[src/rtl/exec_unit.sv]
// Execute stage for the swt16 core: sampled operands feed a single-cycle ALU, an
// iterative shift-add multiplier that stalls upstream, and jump/branch resolution.
module exec_unit #(
  parameter int OP_WIDTH        = 4,
  parameter int IALU_WORD_WIDTH = 16,
  parameter int PC_WIDTH        = 12,
  parameter int REG_IDX_WIDTH   = 4
) (
  input  logic                       clock,
  input  logic                       reset,
  input  logic                       in_valid,
  input  logic [OP_WIDTH-1:0]        in_op,
  input  logic [IALU_WORD_WIDTH-1:0] in_src1,
  input  logic [IALU_WORD_WIDTH-1:0] in_src2,
  input  logic [PC_WIDTH-1:0]        in_pc,
  input  logic [PC_WIDTH-1:0]        in_imm,
  input  logic [REG_IDX_WIDTH-1:0]   in_rd,
  output logic [IALU_WORD_WIDTH-1:0] out_res,
  output logic                       out_res_valid,
  output logic [REG_IDX_WIDTH-1:0]   out_rd,
  output logic                       out_stall,
  output logic                       out_flush,
  output logic                       out_set_pc,
  output logic [PC_WIDTH-1:0]        out_new_pc
);

  localparam int W     = IALU_WORD_WIDTH;
  localparam int SH_W  = $clog2(W);
  localparam int CNT_W = $clog2(W + 1);

  localparam logic [OP_WIDTH-1:0] OP_NOP = OP_WIDTH'(0);
  localparam logic [OP_WIDTH-1:0] OP_ADD = OP_WIDTH'(1);
  localparam logic [OP_WIDTH-1:0] OP_SUB = OP_WIDTH'(2);
  localparam logic [OP_WIDTH-1:0] OP_AND = OP_WIDTH'(3);
  localparam logic [OP_WIDTH-1:0] OP_OR  = OP_WIDTH'(4);
  localparam logic [OP_WIDTH-1:0] OP_XOR = OP_WIDTH'(5);
  localparam logic [OP_WIDTH-1:0] OP_SLL = OP_WIDTH'(6);
  localparam logic [OP_WIDTH-1:0] OP_SRL = OP_WIDTH'(7);
  localparam logic [OP_WIDTH-1:0] OP_MUL = OP_WIDTH'(8);
  localparam logic [OP_WIDTH-1:0] OP_JMP = OP_WIDTH'(9);
  localparam logic [OP_WIDTH-1:0] OP_BEQ = OP_WIDTH'(10);
  localparam logic [OP_WIDTH-1:0] OP_BNE = OP_WIDTH'(11);
  localparam logic [OP_WIDTH-1:0] OP_BLT = OP_WIDTH'(12);

  typedef enum logic [1:0] {IDLE, BUSY, DONE} state_t;

  state_t                   state;
  logic [OP_WIDTH-1:0]      s_op;
  logic [W-1:0]             s_src1;
  logic [W-1:0]             s_src2;
  logic [PC_WIDTH-1:0]      s_pc;
  logic [PC_WIDTH-1:0]      s_imm;
  logic [REG_IDX_WIDTH-1:0] s_rd;
  logic [W-1:0]             mcand;
  logic [W-1:0]             mplier;
  logic [W-1:0]             acc;
  logic [CNT_W-1:0]         count;

  logic                stall;
  logic                flush;
  logic                res_valid;
  logic [W-1:0]        res;
  logic [PC_WIDTH-1:0] new_pc;
  logic                taken;

  // Stall depends on FSM state alone, so upstream never sees a combinational path from in_*.
  assign stall = (state == BUSY);

  always_comb begin
    res_valid = 1'b0;
    res       = '0;
    flush     = 1'b0;
    new_pc    = '0;
    taken     = 1'b0;
    case (s_op)
      OP_ADD: begin res_valid = 1'b1; res = s_src1 + s_src2; end
      OP_SUB: begin res_valid = 1'b1; res = s_src1 - s_src2; end
      OP_AND: begin res_valid = 1'b1; res = s_src1 & s_src2; end
      OP_OR:  begin res_valid = 1'b1; res = s_src1 | s_src2; end
      OP_XOR: begin res_valid = 1'b1; res = s_src1 ^ s_src2; end
      OP_SLL: begin res_valid = 1'b1; res = s_src1 << s_src2[SH_W-1:0]; end
      OP_SRL: begin res_valid = 1'b1; res = s_src1 >> s_src2[SH_W-1:0]; end
      OP_MUL: begin
        if (state == DONE) begin
          res_valid = 1'b1;
          res       = acc;
        end
      end
      OP_JMP: begin
        flush  = 1'b1;
        new_pc = PC_WIDTH'(s_src1 + s_src2);
      end
      OP_BEQ, OP_BNE, OP_BLT: begin
        if (s_op == OP_BEQ)      taken = (s_src1 == s_src2);
        else if (s_op == OP_BNE) taken = (s_src1 != s_src2);
        else                     taken = ($signed(s_src1) < $signed(s_src2));
        if (taken) begin
          flush  = 1'b1;
          // imm is PC-wide, so a same-width wrap-around add equals the sign-extended add.
          new_pc = s_pc + s_imm;
        end
      end
      default: ;
    endcase
  end

  always_ff @(posedge clock or posedge reset) begin
    if (reset) begin
      state  <= IDLE;
      s_op   <= OP_NOP;
      s_src1 <= '0;
      s_src2 <= '0;
      s_pc   <= '0;
      s_imm  <= '0;
      s_rd   <= '0;
      mcand  <= '0;
      mplier <= '0;
      acc    <= '0;
      count  <= '0;
    end else begin
      if (!stall) begin
        s_op   <= (flush || !in_valid) ? OP_NOP : in_op;
        s_src1 <= in_src1;
        s_src2 <= in_src2;
        s_pc   <= in_pc;
        s_imm  <= in_imm;
        s_rd   <= in_rd;
      end
      case (state)
        IDLE, DONE: begin
          if (!flush && in_valid && in_op == OP_MUL) begin
            state  <= BUSY;
            mcand  <= in_src1;
            mplier <= in_src2;
            acc    <= '0;
            count  <= CNT_W'(W);
          end else begin
            state <= IDLE;
          end
        end
        BUSY: begin
          if (mplier[0]) acc <= acc + mcand;
          mcand  <= mcand << 1;
          mplier <= mplier >> 1;
          count  <= count - CNT_W'(1);
          if (count == CNT_W'(1)) state <= DONE;
        end
        default: state <= IDLE;
      endcase
    end
  end

  assign out_stall     = stall;
  assign out_res_valid = res_valid;
  assign out_res       = res;
  assign out_rd        = res_valid ? s_rd : '0;
  assign out_flush     = flush;
  assign out_set_pc    = flush;
  assign out_new_pc    = new_pc;

endmodule

[config.mk]
export PLATFORM = ihp-sg13g2
export DESIGN_NAME = exec_unit
export DESIGN_NICKNAME = d
export VERILOG_FILES = /design/src/rtl/exec_unit.sv
export SDC_FILE = /design/constraint.sdc
export NUM_CORES = 1
export LEC_CHECK = 0
export BUFFER_PORTS_ARGS = -buffer_cell sg13g2_buf_2
export CAP_MARGIN = 20
export CORE_MARGIN = 20
export CORE_UTILIZATION = 63
export CTS_BUF_LIST = sg13g2_buf_8
export CTS_CLUSTER_DIAMETER = 150
export DETAILED_ROUTE_END_ITERATION = 6
export MAX_ROUTING_LAYER = Metal4
export PLACE_DENSITY = 0.85
export SLEW_MARGIN = 20
export SYNTH_ARGS = -nofsm -noshare
export SYNTH_HDL_FRONTEND = slang
export SYNTH_SLANG_ARGS = --single-unit
[constraint.sdc]
create_clock -name clock -period 8.3 [get_ports clock]
set_input_delay 1.245 -clock clock [delete_from_list [all_inputs] [get_ports clock]]
set_output_delay 1.245 -clock clock [all_outputs]
set_load 0.1 [all_outputs]
# Word-level counts from Yosys, hierarchy flattened
# Cells that the tools add are included.
[totals]
ramBits = 0
romBits = 0
word_cells = 80
n_memories = 0
in_bits = 67
output_inout_bits = 36
register_bits = 119
latchBits = 0
[op_classes]
multipliers = 0
eq_ne = 21
n_div = 0
reduce_logical = 12
n_lt_le_gt_ge = 1
addsub = 5
shift = 2
bitwise = 3
muxes = 25
[op_table]
columns = ["op", "count"]
rows = [
  ["case mux 16 bit (8 select lines)", 1],
  ["case mux 16 bit (2 select lines)", 3],
  ["2-to-1 mux 16 bit", 5],
  ["adder 16 bit", 2],
  ["== test 4 bit (second input constant)", 6],
  ["case mux 12 bit (2 select lines)", 1],
  ["AND 16 bit", 1],
  ["== test 16 bit", 1],
  ["== test 4 x 3 -> 1 bit (second input constant)", 4],
  ["< comparator 16 bit", 1],
  ["!= test 16 bit", 1],
  ["bitwise OR 16 bit", 1],
  ["left shift 16 x 4 -> 16 bit", 1],
  ["right shift 16 x 4 -> 16 bit", 1],
  ["subtractor 16 bit", 1],
  ["XOR 16 bit", 1],
  ["adder 12 bit", 1],
  ["2-to-1 mux 12 bit", 1],
  ["case mux 5 bit (2 select lines)", 1],
  ["== test 4 x 2 -> 1 bit (second input constant)", 2],
  ["2-to-1 mux 4 bit", 2],
  ["OR reduction 7 bit", 1],
  ["2-to-1 mux 1 bit", 6],
  ["== test 5 x 1 -> 1 bit (second input constant)", 1],
  ["19 further kinds", 23],
]

# Depth between registers and ports, before layout
# Gate-level depths: netlist of run 1.
[logic_depth]
depth_word = 11
mapped_depth = 15
mapped_depth_nobuf = 11

# Least setup slack after synthesis of run 1
# Ideal clock, no wire load.
[synth_path]
kind = "register to output"
start = "register s_src1[10]"
end = "output out_set_pc"
path_buffers = 2
required_time_ns = 7.055
setup_slack_ns = 4.687
stages_incl_launch_ff = 12
arrival_ns = 2.368
cell_sequence = "dfrbpq_1 -> buf_16 -> xnor2_1 -> nor2b_1 -> a221oi_1 -> inv_1 -> a221oi_1 -> nor2_2 -> a21oi_2 -> nor3_1 -> nor2_1 -> buf_1"
[synth_between]
elab_chain_len = 6
word_cells_on_any_way = 8
cone_classes = "1 x order compare; 2 x eq/ne; 5 x mux"
[synth_rtl]
columns = ["element", "line", "text"]
rows = [
  ["start, declared", "49", "logic [W-1:0] s_src1;"],
  ["start signal, assigned", "123", "s_src1 <= in_src1;"],
  ["< comparator 16 bit or != test 16 bit (tied branches)", "96, 95", ""],
  ["2-to-1 mux 1 bit", "95", "else if (s_op == OP_BNE) taken = (s_src1 != s_src2);"],
  ["2-to-1 mux 1 bit *", "94", "if (s_op == OP_BEQ) taken = (s_src1 == s_src2);"],
  ["2-to-1 mux 1 bit *", "75", "case (s_op)"],
  ["2-to-1 mux 1 bit *", "97", "if (taken) begin"],
  ["case mux 1 bit (2 select lines) *", "75", ""],
  ["end, declared", "23", "output logic out_set_pc,"],
]
# Mark *: on every way between the ends. The rest lies on a longest branch, timed or not. The select of a mux whose other input is x is not followed.

# Worst setup path after layout of run 1
[layout_path]
start = "register s_src2[1]"
end = "output out_new_pc[11]"
[layout_between]
elab_chain_len = 6
word_cells_on_any_way = 9
cone_classes = "1 x add/sub; 1 x order compare; 2 x eq/ne; 5 x mux"
[layout_rtl]
columns = ["element", "line", "text"]
rows = [
  ["start, declared", "50", "logic [W-1:0] s_src2;"],
  ["start signal, assigned", "124", "s_src2 <= in_src2;"],
  ["< comparator 16 bit or != test 16 bit (tied branches)", "96, 95", ""],
  ["2-to-1 mux 1 bit", "95", ""],
  ["2-to-1 mux 1 bit", "94", ""],
  ["2-to-1 mux 1 bit", "75", ""],
  ["2-to-1 mux 12 bit", "97", ""],
  ["case mux 12 bit (2 select lines) *", "75", ""],
  ["end, declared", "24", "output logic [PC_WIDTH-1:0] out_new_pc"],
]
# Marks and branches as above.

==> results of run 1 <==
==> flip-flops by register name (all words and copies together), names as in the netlist <==
| name | cells |
|---|---|
| s_imm | 12 |
| s_src1 | 16 |
| acc | 16 |
| mcand | 16 |
| s_pc | 12 |
| s_op | 4 |
| mplier | 16 |
| s_rd | 4 |
| count | 5 |
| state | 2 |
| s_src2 | 16 |
==> layout by cell type, fill, tap and decap left out <==
cell,instances
buf_2,102
a21oi_1,123
inv_2,1
or2_1,17
dfrbpq_1,119
nor2b_1,16
mux4_1,6
xnor2_1,44
o21ai_1,153
inv_1,88
nor3_1,31
nand3_1,30
a21o_1,28
nand2_1,175
and4_1,3
a21oi_2,2
buf_8,49
xor2_1,24
nand3b_1,7
and2_1,30
nor2_2,2
buf_1,123
and3_1,2
nand4_1,13
nand2b_1,23
a22oi_1,68
mux2_1,66
nor3_2,2
or3_1,6
or4_1,6
nor4_1,11
a221oi_1,33
nor2_1,103
==> per-stage QoR <==
stage	util [%]	worst slack (ns)	cells	cell area, µm²	hold WS (ns)
final	72.71	3.952	1506	19800	0.2949
after global routing	72.71	3.736	1506	19800	0.3049
after CTS	72.71	4.039	1506	19800	0.2931
after detailed placement	68.29	4.362	1448	18590	0.2856
after global placement	68.29	4.496	1448	18590	0.2834
after floorplan	-	4.687	1348	17810	0.2710
==> synth_stat cells (16+ instances only) <==
library cell and n:
a21o_1 28, a21oi_1 123, a221oi_1 33, a22oi_1 68, and2_1 30, buf_1 103
buf_2 17, dfrbpq_1 119, inv_1 79, mux2_1 66, nand2_1 175, nand2b_1 23
nand3_1 30, nor2_1 103, nor2b_1 16, nor3_1 31, o21ai_1 153, or2_1 17
xnor2_1 44, xor2_1 24
==> metal layers <==
layer   wire, µm  part of all wire [%]  global-route usage, %  vias to the layer above
Metal1         -                     -                      -                     5083
Metal5         0                     0                      -                        -
Metal4      5134                    11                 0.9220                        0
Metal3     20530                    45                  22.18                      808
Metal2     19990                    44                  33.80                     4945
==> cell families (layout without fill, tap and decap cells) <==
family,Yosys count,in the layout,synth area share [%]
AOI/OAI and AO/OA,407,407,23.06
xor gates and xnor gates,68,68,5.543
buffers and inverters,205,363,8.254
DFF,119,119,32.74
muxes,72,72,8.009
and+or+nand+nor,477,477,22.40
==> worst max path at each step <==
stage | endpoint | slack (ns) | cells past startpoint
floorplan | out_set_pc | 4.69 | 11
global placement | out_new_pc[11] | 4.50 | 15
detailed placement | out_new_pc[11] | 4.36 | 15
CTS | out_new_pc[11] | 4.04 | 15
global route | out_new_pc[11] | 3.74 | 15
finish | out_new_pc[11] | 3.95 | 15
==> critical path, stage by stage, from the launching register on <==
cell and delay (ns):
dfrbpq_1 0.21, buf_1 0.15, buf_1 0.20, buf_1 0.18
nand2b_1 0.14, a221oi_1 0.15, o21ai_1 0.15, a21oi_2 0.13
a221oi_1 0.31, nor2_2 0.14, a21oi_2 0.12, o21ai_1 0.23
buf_1 0.21, nand3b_1 0.14, o21ai_1 0.11, buf_2 0.24
==> layout make-up <==
cell class | count | area share [%]
flip-flops and latches | 119 | 29.44
inverters | 80 | 2.209
multi-input cells | 1024 | 53.08
clock inverters | 9 | 0.2474
clock buffers | 49 | 5.838
repair buffers | 225 | 9.183
==> results.md, run 1 <==
- Outcome: complete, but fails checks
- Failing checks: fanout limit
- Yosys reg bits: 119
- ANT nets after route: 0
- Max clock buf depth: 3
- Post-Syn Nets: 1415
- Post_cts resized: 0
- RSZ-0062 raised after global routing: no
- Worst-Skew Late Latency: 0.30 ns
- Clock slew at reported path FFs: 0.02 ns
- Routed via count: 10840
- Vias per inst: 7.195
- Max-Cap Viols: 0
- Total CTS buffers: 49
- Crit. Startpoint: s_src2[1]$_DFFE_PP0N_
- Wire per inst: 30.31 µm
- Vias in the first global route: 10050
- Register area share after synthesis: 32.74%
- Initial antenna violation count: 0
- Row count: 43
- Hpwl dp: 35990 µm
- Layout Nets: 1566
- Min Tclk post-route: 4.348 ns
- Die W: 208.1 µm
- Port Buffers: 102
- Max-fanout violation count: 1
- Most used flip-flop cell after synthesis: dfrbpq_1
- DRC viols: 0
- CTS hold repair buffers: 0
- Synth area leaders: dfrbpq_1, o21ai_1, nand2_1
- WP data arrival: 3.10 ns
- Largest net degree at the start of global routing: 17
- Hold Path End: mplier[13]$_DFFE_PP0P_
- Die area: 43320 µm²
- Initial core utilization: 65.40%
- Syn-to-layout area delta: 11.18%
- Core area: 27230 µm²
- Io pins: 103
- Fill cell count: 1269
- R2r worst-path depth: 16
- Worst-case clock skew: 0.01619 ns
- Multi-input gate area: 10510 µm²
- Tap cells: 0
- Setup crit end kind: primary output
- Gr ovfl total: 0
- TritonRoute pass-1 iters: 5
- Die Y: 208.1 µm
- CP Data Required Time: 7.05 ns
- First-pass GRT wire length: 68860 µm
- Number of hold violations in the final report: 0
- Hold Crit Depth: 2
- Tot GR Track Use: 19.25%
- Diode count: 0
- HP Class: flop to flop
- Fin crit share: 52.39%
- Setup TNS: 0 ns
- Sequential Area: 5830 µm²
- Final setup vio count: 0
- Worst-Margin Slew: 0.6100 ns
- Post-CTS setup buffers: 0
- Synth area leader: dfrbpq_1
- Relative max-transition margin: 75.67%
- R2R Path Start: s_src2[1]$_DFFE_PP0N_
- Gpl congestion: 0.7557
- Post-synth top area share: 32.74%
- Final WL: 45650 µm
- Root Buffer: buf_8
- Hold Path Origin: mplier[13]$_DFFE_PP0P_
- F_max: 0.2300 GHz
- Crit Path Category: flop to primary output
- Critical R2R Capture: mcand[7]$_DFFE_PP0P_
- Clock Sink Count: 119
- Library cells used by synthesis: 35
- H-Tree Depth: 5
- Flop-to-flop setup slack: 5.25 ns
- CTS tree: done
- Synth Instances: 1348
- Mean Syn Cell Area: 13.21 µm²
- Ys Warns: 1
- Fraction of layout instances using a drive strength above 1: 10.49%
- Highest net fanout along the worst path: 8
- Starting DRT DRC Count: 1116
- Synthesized area: 17810 µm²
- Final slew viol count: 0
- Worst Setup Start Kind: flop
Power of run 1 is left out: the tool's default activity adds up to more than one toggle a clock period on the data nets, which glitch-free logic cannot reach.
==> inputs of run 2 (changes only) <==
- CORE_UTILIZATION: 63 -> 56
- PLACE_DENSITY: 0.85 -> 0.8
- clock period: 8.3 -> 3.8 ns (I/O delays scaled with it)
==> run 2 against run 1 <==
  * The run still ends with fanout limit unresolved
  * Critical path depth shrank 1
  * Die area is 10% higher
  * Register-to-register slack got worse by 4.2 ns
  * Core utilization decreased by 8.8 points
  * Wire length grew 1.6%
  * Global-route usage decreased by 1.6 points
  * Flip-flop and latch count stayed put
  * Via count decreased by 1.3%
  * Sequential share of layout area about the same
  * First-iteration DRC count is 3.4% lower
  * Clock skew about the same
  * Largest cell class unchanged
  * Highest routed layer unchanged
==> results.md, run 2 (synthesis gave the netlist of run 1 again) <==
- Outcome: complete, but fails checks
- Failing checks: fanout limit
- Gr ovfl total: 0
- Syn-to-layout area delta: 11.05%
- CTS hold repair buffers: 0
- Max-fanout violation count: 1
- F_max: 0.2944 GHz
- Fraction of layout instances using a drive strength above 1: 10.51%
- Initial core utilization: 57.51%
- CP Data Required Time: 3.23 ns
- Wire per inst: 30.85 µm
- Dpl cell area: 18570 µm²
- Fin crit share: 89.40%
- Core area: 30960 µm²
- Worst-case clock skew: 0.01603 ns
- Post-CTS setup buffers: 0
- Starting DRT DRC Count: 1078
- Total CTS buffers: 49
- Die Y: 218.3 µm
- RSZ-0062 raised after global routing: no
- Worst Setup Start Kind: flop
- Largest net degree at the start of global routing: 17
- Final WL: 46370 µm
- Post_cts resized: 0
- Clock Sink Count: 119
- CTS tree: done
- Worst-Skew Late Latency: 0.32 ns
- Final instance area: 19780 µm²
- Relative max-transition margin: 65.77%
- DRC viols: 0
- Root Buffer: buf_8
- TritonRoute pass-1 iters: 5
- Tot GR Track Use: 17.61%
- Critical Path Max Stage Delay: 0.36 ns
- Setup TNS: 0 ns
- Final setup vio count: 0
- HP Class: flop to flop
- Hold_ws: 0.2929 ns
- Min Tclk post-route: 3.397 ns
- Most frequent cells in the layout: nand2_1, o21ai_1, a21oi_1
- Port Buffers: 102
- Max clock buf depth: 3
- First-pass GRT wire length: 70010 µm
- Highest net fanout along the worst path: 8
- Max-Cap Viols: 0
- Most common cell after layout, fill and taps aside: nand2_1
- Number of hold violations in the final report: 0
- Clock slew at reported path FFs: 0.02 ns
- Vias in the first global route: 10110
- Fin cells: 1503
- Slowest cell on crit path: a221oi_1
- Row count: 46
- Worst path bufs/invs: 5
- H-Tree Depth: 5
- Final slew viol count: 0
- Die area: 47670 µm²
- Hpwl dp: 36710 µm
- Vias per inst: 7.114
- ANT nets after route: 0
- Diode count: 0
- Gpl congestion: 0.7529
- Layout Nets: 1563
- Tap cells: 0
- Die W: 218.3 µm
- Worst-Margin Slew: 0.8583 ns
- Routed via count: 10690
- WP data arrival: 2.83 ns
- Io pins: 103
- Placed Cells incl. Taps: 1445
- Crit Path Category: flop to primary output
- Critical Path, Cell by Cell: buf_1, buf_1, nor2b_1, o21ai_1, a221oi_1, inv_1, a221oi_1, nor2_2, a21oi_2, o21ai_1, buf_1, nand3b_1, o21ai_1, buf_2
- Initial antenna violation count: 0
- Setup crit end kind: primary output
- Cell family with most CP delay: compound AO/OA/AOI/OAI gates
- Fill cell count: 1638
==> run 2: cell count changes in the layout (fill, tap and decap cells not counted) <==
cell,change
buf_1,-3
==> run 2: metrics by stage <==
stage | setup slack [ns] | util [%]
2_1_floorplan | 0.8622 | -
3_3_place_gp | 0.8759 | 59.98
3_5_place_dp | 0.8053 | 59.98
4_1_cts | 0.4635 | 63.87
5_1_grt | 0.1736 | 63.87
6_report | 0.4028 | 63.87
==> run 2: cell type report <==
cell class              count  area, µm²  share of cell area (%)
clock buffers              49       1156                   5.844
inverters                  80      437.3                   2.211
multi-input cells        1024      10510                   53.14
clock inverters             9      48.99                  0.2477
flip-flops and latches    119       5830                   29.48
repair buffers            222       1796                   9.083
==> run 2: routing by layer <==
metal | wire [µm] | global-route usage, % | vias up
Metal1 | - | - | 5082
Metal3 | 20670 | 19.83 | 675
Metal5 | 0 | - | -
Metal4 | 4572 | 1.393 | 0
Metal2 | 21130 | 30.96 | 4935
==> run 2: worst paths after layout <==
path | startpoint | endpoint | slack (ns) | depth (start not counted)
setup / recovery | s_src1[9]$_DFFE_PP0N_ | out_new_pc[11] | 0.40 | 14
hold / removal | mplier[11]$_DFFE_PP0P_ | mplier[11]$_DFFE_PP0P_ | 0.29 | 2
setup reg to reg | s_src1[9]$_DFFE_PP0N_ | mcand[8]$_DFFE_PP0P_ | 1.10 | 15
hold reg to reg | mplier[11]$_DFFE_PP0P_ | mplier[11]$_DFFE_PP0P_ | 0.29 | 2
max in group asynchronous | reset | s_src2[2]$_DFFE_PP0N_ | 2.29 | 5
min in group asynchronous | reset | mplier[3]$_DFFE_PP0P_ | 0.65 | 2
==> run 2: worst min-delay path, cell delays in order (launching register included) <==
cell,delay (ns)
dfrbpq_1,0.17
nand2_1,0.04
a22oi_1,0.05
Power of run 2 is left out for the same reason.
==> inputs of run 3 (changes only) <==
- CORE_ASPECT_RATIO: default -> 0.9
- CORE_UTILIZATION: 56 -> 25
- CTS_CLUSTER_SIZE: default -> 7
- PLACE_DENSITY: 0.8 -> default
==> run 3 against run 2 <==
  * The run still ends with fanout limit unresolved
  * Design area grew 0.20%
  * Worst setup slack improved by 0.051 ns
  * Critical path type unchanged
  * Clock skew fell by 0.0017 ns
  * Register-to-register slack got worse by 0.04 ns
  * Critical path depth shrank 2
  * Non-clock buffer count grew 5
  * Flip-flop and latch count is the same
  * Die area is 98% higher
  * Via count about the same
  * Highest routed layer unchanged
==> results.md, run 3 (synthesis gave the netlist of run 1 again) <==
- Outcome: complete, but fails checks
- Failing checks: fanout limit
- Fraction of layout instances using a drive strength above 1: 10.61%
- Final WL: 52430 µm
- Final slew viol count: 0
- Slowest cell on crit path: a221oi_1
- Gr ovfl total: 0
- Fin crit share: 88.05%
- Die W: 321.3 µm
- Gpl congestion: 0.7715
- Multi-input gate area: 10510 µm²
- Sequential Area: 5830 µm²
- RSZ-0062 raised after global routing: no
- Worst-Margin Slew: 0.6588 ns
- Critical Path Max Stage Delay: 0.28 ns
- Max clock buf depth: 3
- Die Y: 293.2 µm
- Row count: 66
- Max-fanout violation count: 1
- Layout Nets: 1568
- Tot GR Track Use: 9.827%
- Diode count: 0
- Crit Path Category: flop to primary output
- CTS hold repair buffers: 0
- Most frequent cells in the layout: nand2_1, o21ai_1, a21oi_1, buf_1, dfrbpq_1
- Starting DRT DRC Count: 842
- H-Tree Depth: 5
- Core area: 70050 µm²
- Vias in the first global route: 10490
- Largest net degree at the start of global routing: 17
- WP data arrival: 2.78 ns
- Routed via count: 10700
- Tap cells: 0
- Fill cell count: 4782
- DRC viols: 0
- Worst-case clock skew: 0.01436 ns
- Relative max-transition margin: 73.73%
- TritonRoute pass-1 iters: 5
- Wire per inst: 34.77 µm
- Setup crit end kind: primary output
- Worst path bufs/invs: 2
- ANT nets after route: 0
- CTS tree: done
- Max-Cap Viols: 0
- Syn-to-layout area delta: 11.28%
- Most common cell on crit path: o21ai_1
- Worst-Skew Late Latency: 0.31 ns
- HP Class: flop to flop
- Vias per inst: 7.095
- CP Data Required Time: 3.23 ns
- Initial antenna violation count: 0
- Total CTS buffers: 49
- Clock Sink Count: 119
- Post_cts resized: 0
- Die area: 94210 µm²
- Most common cell after layout, fill and taps aside: nand2_1
- Min Tclk post-route: 3.346 ns
- Setup TNS: 0 ns
- Post-CTS setup buffers: 0
- Hpwl dp: 43140 µm
- F_max: 0.2989 GHz
- Clock slew at reported path FFs: 0.03 ns
- Io pins: 103
- Critical Path, Cell by Cell: buf_1, nor2b_1, a221oi_1, o21ai_1, a21oi_2, a221oi_1, nor2_2, a21oi_2, o21ai_1, nand3b_1, o21ai_1, buf_2
- Final setup vio count: 0
- Port Buffers: 102
- Highest net fanout along the worst path: 7
- Number of hold violations in the final report: 0
- Root Buffer: buf_8
- First-pass GRT wire length: 76410 µm
- Cell family with most CP delay: compound AO/OA/AOI/OAI gates
- Worst Setup Start Kind: flop
- Initial core utilization: 25.42%
==> run 3: area by class of cell <==
type | instances | share of cell area [%]
clock buffers | 49 | 5.832
flip-flops and latches | 119 | 29.42
multi-input cells | 1024 | 53.03
clock inverters | 9 | 0.2472
inverters | 80 | 2.207
repair buffers | 227 | 9.266
==> run 3: final timing paths <==
kind	startpoint	endpoint	slack, ns	cells past startpoint
hold / removal	mplier[12]$_DFFE_PP0P_	mplier[11]$_DFFE_PP0P_	0.29	2
setup reg to reg	s_src2[0]$_DFFE_PP0N_	mplier[4]$_DFFE_PP0P_	1.06	14
min in group asynchronous	reset	s_pc[10]$_DFFE_PP0N_	0.69	2
hold reg to reg	mplier[12]$_DFFE_PP0P_	mplier[11]$_DFFE_PP0P_	0.29	2
max in group asynchronous	reset	s_src1[4]$_DFFE_PP0N_	2.16	6
setup / recovery	s_src2[0]$_DFFE_PP0N_	out_new_pc[11]	0.45	12
==> run 3: per-stage QoR <==
step | cell area [µm²] | setup WS, ns | instances | utilization (%) | hold WS [ns]
after global placement | 18610 | 0.8846 | 1450 | 26.57 | 0.2841
after global routing | 19820 | 0.2768 | 1508 | 28.29 | 0.3125
after CTS | 19820 | 0.5017 | 1508 | 28.29 | 0.2913
after detailed placement | 18610 | 0.8681 | 1450 | 26.57 | 0.2852
final | 19820 | 0.4542 | 1508 | 28.29 | 0.2929
after floorplan | 17810 | 0.8622 | 1348 | - | 0.2710
==> run 3: worst reg2reg max path, stage delays in order (launching register included) <==
cell and delay, ns:
dfrbpq_1 0.24, buf_1 0.20, nor2b_1 0.18, a221oi_1 0.14
o21ai_1 0.16, a21oi_2 0.14, a221oi_1 0.28, nor2_2 0.09
a21oi_2 0.10, nor3_2 0.12, nor2_2 0.22, buf_1 0.26
buf_2 0.18, mux2_1 0.17, mux2_1 0.12
==> run 3: metal layers <==
layer	wire [µm]	vias up	part of all wire (%)	track usage, %
Metal4	4337	0	8.3	0.5437
Metal2	24240	5032	46	16.89
Metal3	23860	584	45	11.57
Metal5	0	-	0	-
Metal1	-	5083	-	-
Power of run 3 is left out for the same reason.
